`src/rtl/mips_register_file_mp.sv`:
```
// mips_register_file_mp: multi-read-port register file with post-reset clear sweep; RF_SCOREBOARD_EN adds a pending-write scoreboard
module mips_register_file_mp #(
  parameter int AWL = 5,
  parameter int DWL = 32,
  parameter int NUM_RD = 2,
  parameter int RF_MODE = 0,
  parameter int ZERO_REG = 1
) (
  input  logic                  clk,
  input  logic                  rst,
  input  logic                  wen,
  input  logic [AWL-1:0]        WA,
  input  logic [DWL-1:0]        WD,
  input  logic [NUM_RD*AWL-1:0] RA,
  output logic [NUM_RD*DWL-1:0] RD,
  output logic                  ready
`ifdef RF_SCOREBOARD_EN
  ,
  input  logic                  res_en,
  input  logic [AWL-1:0]        res_addr,
  output logic [NUM_RD-1:0]     pend
`endif
);
  localparam int DEPTH = 2**AWL;
  typedef enum logic {CLEAR, RUN} state_t;
  state_t state, state_n;
  logic [AWL-1:0] ptr;
  logic [DWL-1:0] rf [DEPTH];
  logic clr, we;
  always_ff @(posedge clk)
    if (rst) begin
      state <= CLEAR;
      ptr <= '0;
    end else begin
      state <= state_n;
      ptr <= clr ? ptr + AWL'(1) : ptr;
    end
  always_comb state_n = (clr && &ptr) ? RUN : state;
  always_comb begin
    clr = state == CLEAR;
    ready = state == RUN;
    we = ready && wen && !(ZERO_REG != 0 && WA == '0);
  end
  always_ff @(posedge clk)
    if (!rst) begin
      if (clr) rf[ptr] <= '0;
      else if (we) rf[WA] <= WD;
    end
`ifdef RF_SCOREBOARD_EN
  logic [DEPTH-1:0] pbit;
  // set after clear so a same-cycle reserve of the written register wins
  always_ff @(posedge clk)
    if (rst) pbit <= '0;
    else if (ready) begin
      if (we) pbit[WA] <= 1'b0;
      if (res_en && !(ZERO_REG != 0 && res_addr == '0)) pbit[res_addr] <= 1'b1;
    end
`endif
  for (genvar i = 0; i < NUM_RD; i++) begin : g_rd
    logic [AWL-1:0] ra;
    logic zr;
    assign ra = RA[i*AWL +: AWL];
    assign zr = ZERO_REG != 0 && ra == '0;
`ifdef RF_SCOREBOARD_EN
    assign pend[i] = pbit[ra];
`endif
    if (RF_MODE == 0) begin : g_async
      assign RD[i*DWL +: DWL] = (clr || zr) ? '0 : rf[ra];
    end else begin : g_sync
      logic [DWL-1:0] rd_q;
      always_ff @(posedge clk)
        if (rst || clr || zr) rd_q <= '0;
        else rd_q <= (RF_MODE == 1 && we && WA == ra) ? WD : rf[ra];
      assign RD[i*DWL +: DWL] = rd_q;
    end
  end
endmodule

```
`config.mk`:
```
export PLATFORM = ihp-sg13g2
export DESIGN_NAME = mips_register_file_mp
export DESIGN_NICKNAME = d
export VERILOG_FILES = /design/src/rtl/mips_register_file_mp.sv
export SDC_FILE = /design/constraint.sdc
export NUM_CORES = 1
export LEC_CHECK = 0
export ABC_AREA = 1
export ABC_CLOCK_PERIOD_IN_PS = 2700
export BUFFER_PORTS_ARGS = -buffer_cell sg13g2_buf_4
export CAP_MARGIN = 20
export CORE_MARGIN = 20
export CORE_UTILIZATION = 55
export CTS_BUF_LIST = sg13g2_buf_4
export DETAILED_ROUTE_END_ITERATION = 16
export HOLD_SLACK_MARGIN = 0.05
export PLACE_DENSITY = 0.84
export RECOVER_POWER = 50
export SYNTH_ARGS = -nofsm -noshare
export SYNTH_HDL_FRONTEND = slang
export SYNTH_SLANG_ARGS = --single-unit
```
`constraint.sdc`:
```
create_clock -name clk -period 2.7 [get_ports clk]
set_input_delay 0.135 -clock clk [delete_from_list [all_inputs] [get_ports clk]]
set_output_delay 0.135 -clock clk [all_outputs]
set_load 0.02 [all_outputs]
```
==> results of run 1 <==
==> what timing repair did <==
item	in CTS	in global routing
setup endpoints to repair	0	39
gates resized for setup	0	5
hold buffers	35	2
endpoints found under the hold margin	583	4
==> stage by stage <==
step	instances	worst slack [ns]	area (um2)	power, mW
final	11010	0.1064	132300	30.72
after global routing	11010	0.009149	132300	31.33
after detailed placement	10620	0.08867	127900	23.18
after CTS	11010	0.05233	132700	30.38
after floorplan	10040	1.261	129600	22.59
after global placement	10620	0.1539	127900	23.12
==> synth_stat cells, drive strengths merged (6+ instances only) <==
cell    instances  area, um2
a21o            7      88.91
a21oi        1011       9183
a22oi          12      130.2
and3            6      76.20
buf           938      14460
dfrbpq       1030      50460
inv           543       2979
nand2        2581      19150
nand2b         40      368.3
nand3        1533      13910
nor2          359       2645
nor2b         101      923.5
nor3           17      154.2
o21ai         830       7530
==> routing by layer <==
layer	GRT usage, %	wire length (um)	vias up
Metal3	27.00	154800	6520
Metal1	-	-	33110
Metal4	4.823	58690	322
Metal5	0.2208	3425	-
Metal2	39.01	145500	32640
==> power by group <==
part           switching [mW]  total (mW)  internal (mW)
logic                    1.79        2.47          0.685
clock network            4.20        7.66           3.46
registers              0.0135        20.6           20.6
total                    6.00        30.7           24.7
==> state kept, by name, indices dropped and copies added (netlist names) <==
register / flops
rf: 1024
ready: 1
ptr: 5
==> worst max-delay path, cell delays in order, from the launching register on <==
cell and delay, ns:
dfrbpq_1 0.21, nand3_1 0.26, inv_8 0.06, nand2_1 0.08, buf_1 0.20, nand2_2 0.08, nand3_1 0.15, nor2b_2 0.28
nand2_1 0.53, buf_1 0.34, buf_4 0.18, nand2_1 0.05, nand2_1 0.05
==> path summary, 6_finish.rpt <==
| path | start | end |
|---|---|---|
| setup / recovery | ready | rf[17][0] |
| hold / removal | WA[4] | rf[18][27] |
| setup reg to reg | ready | rf[17][0] |
| hold reg to reg | rf[28][14] | rf[28][14] |
==> area by class of cell <==
cell class | count | area, um2
clock buffers | 241 | 3498
clock inverters | 113 | 725.8
fillers | 11910 | 86610
inverters | 543 | 2979
multi-input cells | 6502 | 54130
flip-flops and latches | 1030 | 50460
tie cells | 1030 | 7475
repair buffers | 1552 | 13060
==> kinds of logic after synthesis <==
kind of cell,after synthesis,synth area share [%]
compound gates,1860,13.87
buf+inv,1481,14.28
other cells,1,0.005943
simple gates,4642,30.52
flops,1030,41.32
==> placed cells by master, fill, tap and decap left out <==
cell type	n
nand2_1	2492
nand3_1	1533
buf_1	1257
dfrbpq_1	1030
tiehi	1030
a21oi_1	1009
o21ai_1	830
inv_1	606
buf_4	362
nor2_1	348
buf_2	114
nor2b_1	95
nand2_2	89
inv_2	40
nand2b_1	39
dlygate4sd3_1	37
buf_8	23
nor3_1	17
a22oi_1	12
nor2_2	11
inv_4	9
a21o_1	7
and3_1	6
nor2b_2	6
and2_1	3
a21oi_2	2
nor4_1	1
inv_8	1
nand3b_1	1
nand2b_2	1
==> flow_summary.ini, run 1 <==
[run_status]
status = finished with violations
violations = max-fanout violations

[global_routing]
grt_max_degree = 17
grt.total_usage_pct = 17.38
antenna_found_initial = 3
overflow = 0
grt_pass1_wl_mm = 520.1
first_global_vias = 65490

[final_layout]
final_util_pct = 60.44
drive_gt1_share_pct = 5.976
diodes = 0
area.growth.synth_to_final_pct = 8.362
nets = 10940

[die]
dieArea_um2 = 261300
rows = 123
initial_utilization_pct = 55.78
core_um2 = 218900
die_w_um = 511.2
ios = 115
n_tap_cell = 0
die_height_um = 511.2

[synthesis]
netlist_area_um2 = 122100
synth_seq_cells = 1030
synth_sequential_area_ratio_pct = 41.32
ys_types = 29
synth_flop_cell = dfrbpq_1
syn_inst = 9014
syn_area_per_cell_um2 = 13.55
yosysWarnings = 1

[detailed_routing]
wl_per_cell_um = 32.92
drtAntennaViolNets = 0
dr.pass1.iters = 5
drt_wl_total_mm = 362.5
vias = 72590
drc_errors = 0
drt_iter0_drc = 7950
viasPerCell = 6.592

[critical_path]
cp_max_fo = 8
worst-r2r-setup-slack_ns = 0.11
crit_type = register to register
critPathCaptureType = register
cp.required_ns = 3.25
cp.arrival_ns = 3.14
rr_worst_depth = 12
start_kind = register

[cts]
clk_pin_slew_ns = 0.05
root_buffer = buf_4
cts_tree = built
htree_levels = 5
clk_latency_ns = 0.67
cts_sinks = 1030
numCtsBuffers = 229
clk_path_buf_depth = 4
cts_setup_buffers = 0

[sta]
max_freq_ghz = 0.3856
tightest_slew_ns = 0.7652
fin_crit_sh_pct = 96.06
fin_worst_skew_ns = 0.03033
drv_slew = 0
max_slew_margin_pct = 69.48
rsz0062_at_grt = no
drv_fanout = 1
finalHoldViolCount = 0
holdWs_ns = 0.1080
finalSetupViolations = 0
finalSetupTns_ns = 0
period_minus_slack_ns = 2.594

[placement]
gp_congestion = 0.5692
numPortBuffers = 114
dp_hpwl_mm = 280.7

[flow_run]
max_cap_viol_count = 0

[min_path]
hold_path_depth = 8
hp-class = input pin to register

[pwr]
powerDensity_nw_per_um2 = 232.2
p_leak_nw = 5933
peakVddDrop_mv = 9.560
Power figures use the tool's default switching activity.
==> run 2: changes to the inputs <==
--- a/config.mk
+++ b/config.mk
@@ -16,6 +16,7 @@
 export HOLD_SLACK_MARGIN = 0.05
 export PLACE_DENSITY = 0.84
 export RECOVER_POWER = 50
+export REMOVE_ABC_BUFFERS = 1
 export SYNTH_ARGS = -nofsm -noshare
 export SYNTH_HDL_FRONTEND = slang
 export SYNTH_SLANG_ARGS = --single-unit
==> run 2 against run 1 <==
The flow still finishes with violations (max-fanout violations); clock-buffer cell count unchanged; critical path depth is the same; clock skew down 0.0018 ns; critical path type unchanged.
==> flow_summary.ini, run 2 (synthesized netlist as in run 1, its figures left out) <==
[run_status]
status = finished with violations
violations = max-fanout violations

[die]
rows = 123
n_tap_cell = 0
initial_utilization_pct = 55.78
core_um2 = 218900
ios = 115
die_w_um = 511.2
die_height_um = 511.2
dieArea_um2 = 261300

[sta]
max_slew_margin_pct = 71.92
holdWs_ns = 0.1505
drv_fanout = 2
fin_crit_sh_pct = 98.42
drv_slew = 0
finalSetupTns_ns = 0
finalSetupViolations = 0
finalHoldViolCount = 0
max_freq_ghz = 0.3763
rsz0062_at_grt = no
fin_ws_ns = 0.04263
period_minus_slack_ns = 2.657
tightest_slew_ns = 0.7042
fin_worst_skew_ns = 0.02855

[pwr]
pwr-share-comb_pct = 7.9
switching_share_pct = 19.47
p_leak_nw = 5956
power_mw = 30.63
peakVddDrop_mv = 10.86
internal_power_mw = 24.66
powerDensity_nw_per_um2 = 233.0
power_frac_seq_pct = 67.2
power_switching_mw = 5.965
pwr-share-clk_pct = 24.9

[global_routing]
overflow = 0
first_global_vias = 65160
grt_pass1_wl_mm = 511.6
grt_max_degree = 17
antenna_found_initial = 2
grt.total_usage_pct = 16.99

[final_layout]
instances_no_fill = 10940
drive_gt1_share_pct = 5.560
design_area_um2 = 131500
area.growth.synth_to_final_pct = 7.654
final_common_cell = nand2_1
final_util_pct = 60.05
largest_reg_flops = 1024
layout_common_cells = 2,499 x nand2_1, 1,533 x nand3_1, 1,202 x buf_1, 1,030 x dfrbpq_1, 1,030 x tiehi
top_register = rf
nets = 10870

[detailed_routing]
drt-metal2-wl_mm = 140.8
drtAntennaViolNets = 0
drc_errors = 0
vias = 71450
drt_iter0_drc = 7010
wl_metal4_mm = 47.28
wl_per_cell_um = 32.43
dr_wl_metal3_mm = 160.7
drt_wl_total_mm = 354.8
dr.pass1.iters = 8
viasPerCell = 6.531

[critical_path]
cp.arrival_ns = 3.19
worst-r2r-setup-slack_ns = 0.04
start_kind = register
cp.required_ns = 3.23
slowest_delay_ns = 0.43
cp_slowest_cell = nand2_1
reg2reg_to = rf[7][26]
cpMostUsedCell = nand2_1
critPathCaptureType = register
rr_startpoint = ready
crit_type = register to register
rr_worst_depth = 12
cp_max_fo = 8
cp_cell_sequence = nand3_1 > inv_8 > nand2_1 > nand2_1 > nand2_1 > nor2_2 > buf_8 > nand2_1 > buf_2 > buf_4 > nand2_1 > nand2_1

[placement]
dp_hpwl_mm = 271.8
gp_congestion = 0.5744
place_area_um2 = 127000
numPortBuffers = 114
place_ws_ns = 0.06083
dp.cells = 10550

[cts]
cts_sinks = 1030
cts_tree = built
numCtsBuffers = 232
root_buffer = buf_4
htree_levels = 5
clk_latency_ns = 0.68
cts_setup_buffers = 0
clk_path_buf_depth = 4
clk_pin_slew_ns = 0.05

[min_path]
hp-class = input pin to register
worstHoldStart = WD[0]
hold_path_depth = 5
holdPathEnd = rf[31][0]

[flow_run]
max_cap_viol_count = 0
[run 2: metal layers]
| metal | GRT usage [%] | up-vias | share of wire [%] |
|---|---|---|---|
| Metal1 | - | 32950 | - |
| Metal2 | 37.09 | 32090 | 40 |
| Metal3 | 28.35 | 5972 | 45 |
| Metal4 | 2.904 | 437 | 13 |
| Metal5 | 0.5403 | - | 1.7 |
[run 2: power groups by stage]
stage	Clock [mW]	Sequential (mW)	Combinational, mW
CTS	7.41	20.6	2.29
finish	7.62	20.6	2.42
global route	8.08	20.6	2.58
detailed placement	0	20.9	2.24
global placement	0	20.9	2.19
floorplan	0	20.9	1.21
[run 2: worst max path at each step]
stage	endpoint	from	slack [ns]	cells after the start
floorplan	RD[32]	RA[7]	-2.59	6
global placement	rf[8][12]	rst	0.09	12
detailed placement	rf[8][2]	rst	0.06	12
CTS	rf[8][19]	ready	0.05	10
global route	RD[46]	ready	0.02	7
finish	rf[7][26]	ready	0.04	12
[run 2: cell type report]
| cell class | instances | area, um2 |
|---|---|---|
| fillers | 12010 | 87470 |
| clock inverters | 111 | 658.6 |
| tie cells | 1030 | 7475 |
| inverters | 543 | 2979 |
| diodes | 4 | 21.77 |
| repair buffers | 1479 | 12280 |
| flip-flops and latches | 1030 | 50460 |
| multi-input cells | 6502 | 54080 |
| clock buffers | 241 | 3498 |
[run 2: worst max-delay path, delay by kind of cell, from the launching register on]
family | cells | cell delay (ns)
flops | 1 | 0.21
buf+inv | 4 | 0.72
simple gates | 8 | 1.58
[run 2: timing repair]
action,4_1_cts,5_1_grt
endpoints found under the setup margin,0,27
endpoints found under the hold margin,705,4
gates resized for setup,0,2
hold buffers,35,3
==> run 3: changes to the inputs <==
--- a/config.mk
+++ b/config.mk
@@ -6,10 +6,10 @@
 export NUM_CORES = 1
 export LEC_CHECK = 0
 export ABC_AREA = 1
-export ABC_CLOCK_PERIOD_IN_PS = 2700
+export ABC_CLOCK_PERIOD_IN_PS = 3450
 export BUFFER_PORTS_ARGS = -buffer_cell sg13g2_buf_4
 export CAP_MARGIN = 20
-export CORE_MARGIN = 20
+export CORE_MARGIN = 24
 export CORE_UTILIZATION = 55
 export CTS_BUF_LIST = sg13g2_buf_4
 export DETAILED_ROUTE_END_ITERATION = 16
==> constraint.sdc (replaced) <==
create_clock -name clk -period 3.45 [get_ports clk]
set_input_delay 0.1725 -clock clk [delete_from_list [all_inputs] [get_ports clk]]
set_output_delay 0.1725 -clock clk [all_outputs]
set_load 0.02 [all_outputs]
==> run 3 against run 2 <==
First-iteration DRC count rose by 12%; flip-flop and latch count did not move; the flow still finishes with violations (max-fanout violations); final cell count fell by 0.59%; critical endpoint is now rf[12][18]; global-route usage fell by 0.74 points; design area fell by 0.56%; worst hold slack improved by 0.043 ns; sequential share of layout area rose by 0.22 points.
==> flow_summary.ini, run 3 (synthesized netlist as in run 1, its figures left out) <==
[run_status]
status = finished with violations
violations = max-fanout violations

[pwr]
power_switching_mw = 4.649
powerDensity_nw_per_um2 = 183.2
switching_share_pct = 19.41
peakVddDrop_mv = 13.89
power_frac_seq_pct = 67.3
pwr-share-comb_pct = 7.8
internal_power_mw = 19.29
pwr-share-clk_pct = 24.9
p_leak_nw = 6089

[sta]
finalSetupViolations = 0
fin_worst_skew_ns = 0.02335
max_slew_margin_pct = 65.14
tightest_slew_ns = 0.8740
holdWs_ns = 0.1934
rsz0062_at_grt = no
period_minus_slack_ns = 3.237
drv_slew = 0
finalHoldViolCount = 0
drv_fanout = 2
fin_crit_sh_pct = 93.83
max_freq_ghz = 0.3089
fin_ws_ns = 0.2130

[detailed_routing]
drt_iter0_drc = 7867
drt_wl_total_mm = 352.1
dr.pass1.iters = 5
viasPerCell = 6.567
wl_per_cell_um = 32.37
vias = 71430
drc_errors = 0
drtAntennaViolNets = 0

[final_layout]
largest_reg_flops = 1024
layout_common_cells = 2,510 x nand2_1, 1,533 x nand3_1, 1,219 x buf_1, 1,030 x dfrbpq_1, 1,030 x tiehi
fill_cells = 12200
area.growth.synth_to_final_pct = 7.049
drive_gt1_share_pct = 4.653
multi_input_area_um2 = 54010
final_util_pct = 59.23
ff_latch_area_um2 = 50460
nets = 10800
top_register = rf
final_common_cell = nand2_1

[placement]
dp_hpwl_mm = 270.5
place_ws_ns = 0.6838
numPortBuffers = 114
gp_congestion = 0.5681

[die]
initial_utilization_pct = 55.33
die_w_um = 519.2
ios = 115
core_um2 = 220700
dieArea_um2 = 269600
n_tap_cell = 0
die_height_um = 519.2
rows = 124

[global_routing]
grt_max_degree = 17
grt_pass1_wl_mm = 511.4
overflow = 0
antenna_found_initial = 1
grt.total_usage_pct = 16.24
first_global_vias = 65500

[critical_path]
critPathCaptureType = register
cp_max_fo = 8
cp.arrival_ns = 3.78
crit_type = register to register
cp.required_ns = 3.99
start_kind = register

[cts]
numCtsBuffers = 232
clk_latency_ns = 0.67
htree_levels = 5
cts_sinks = 1030
root_buffer = buf_4
clk_path_buf_depth = 4
clk_pin_slew_ns = 0.05
cts_setup_buffers = 0
cts_tree = built

[flow_run]
max_cap_viol_count = 0

[min_path]
hp-class = input pin to register
## run 3: cell types whose count changed in the layout (fill, tap and decap cells not counted), moves of 3 or more
cell,before,now
buf_2,109,34
buf_4,364,353
inv_4,3,6
buf_1,1202,1219
dlygate4sd3_1,38,43
antennanp,4,1
nand2_2,82,71
buf_8,7,4
nand2_1,2499,2510
nor2_2,10,7
nor2_1,349,352
## run 3: area by class of cell
cell class,instances,share of cell area (%)
sequential,1030,38.60
tie,1030,5.719
clock inverter,117,0.5441
inverter,543,2.279
timing repair buffer,1412,8.857
clock buffer,241,2.676
antenna,1,0.004164
multi-input combinational,6502,41.32
## run 3: stage by stage
step	setup TNS, ns	instances	total power, mW	cell area, um2
6_report	0	10880	23.95	130700
5_1_grt	0	10880	24.42	130700
4_1_cts	0	10880	23.69	131000
3_5_place_dp	0	10470	18.08	126100
3_3_place_gp	0	10470	18.04	126100
2_1_floorplan	-1474.61	9105	17.29	115100
## run 3: worst paths after layout
check	start	end	slack, ns	cells past startpoint
max	ready	rf[12][18]	0.21	12
min	wen	rf[3][10]	0.19	9
max reg2reg	ready	rf[12][18]	0.21	12
min reg2reg	rf[5][20]	rf[5][20]	0.29	2
## run 3: per-layer routing
layer	wire length [um]	GRT usage (%)	up-vias
Metal5	5158	0.4986	-
Metal4	46730	2.327	376
Metal3	157900	26.53	6005
Metal2	142300	36.69	32200
Metal1	-	-	32850
## run 3: power groups by stage
| stage | combinational, mW | clock (mW) | sequential (mW) |
|---|---|---|---|
| global route | 2.01 | 6.32 | 16.1 |
| finish | 1.87 | 5.96 | 16.1 |
| global placement | 1.70 | 0 | 16.3 |
| floorplan | 0.946 | 0 | 16.3 |
| CTS | 1.77 | 5.80 | 16.1 |
| detailed placement | 1.74 | 0 | 16.3 |
## run 3: critical path, stage by stage, from the launching register on
cell and delay [ns]:
dfrbpq_1 0.22, nand3_1 0.30, inv_8 0.06, nand2_1 0.17
buf_1 0.18, a21oi_1 0.14, nor2b_1 0.47, buf_1 0.25
nand2_1 0.49, buf_1 0.35, buf_1 0.32, nand2_1 0.09
nand2_1 0.06
## run 3: timing repair
item | in CTS | in global routing
hold endpoints to repair | 390 | 0
gates resized for setup | 0 | 0
hold buffers | 43 | 0
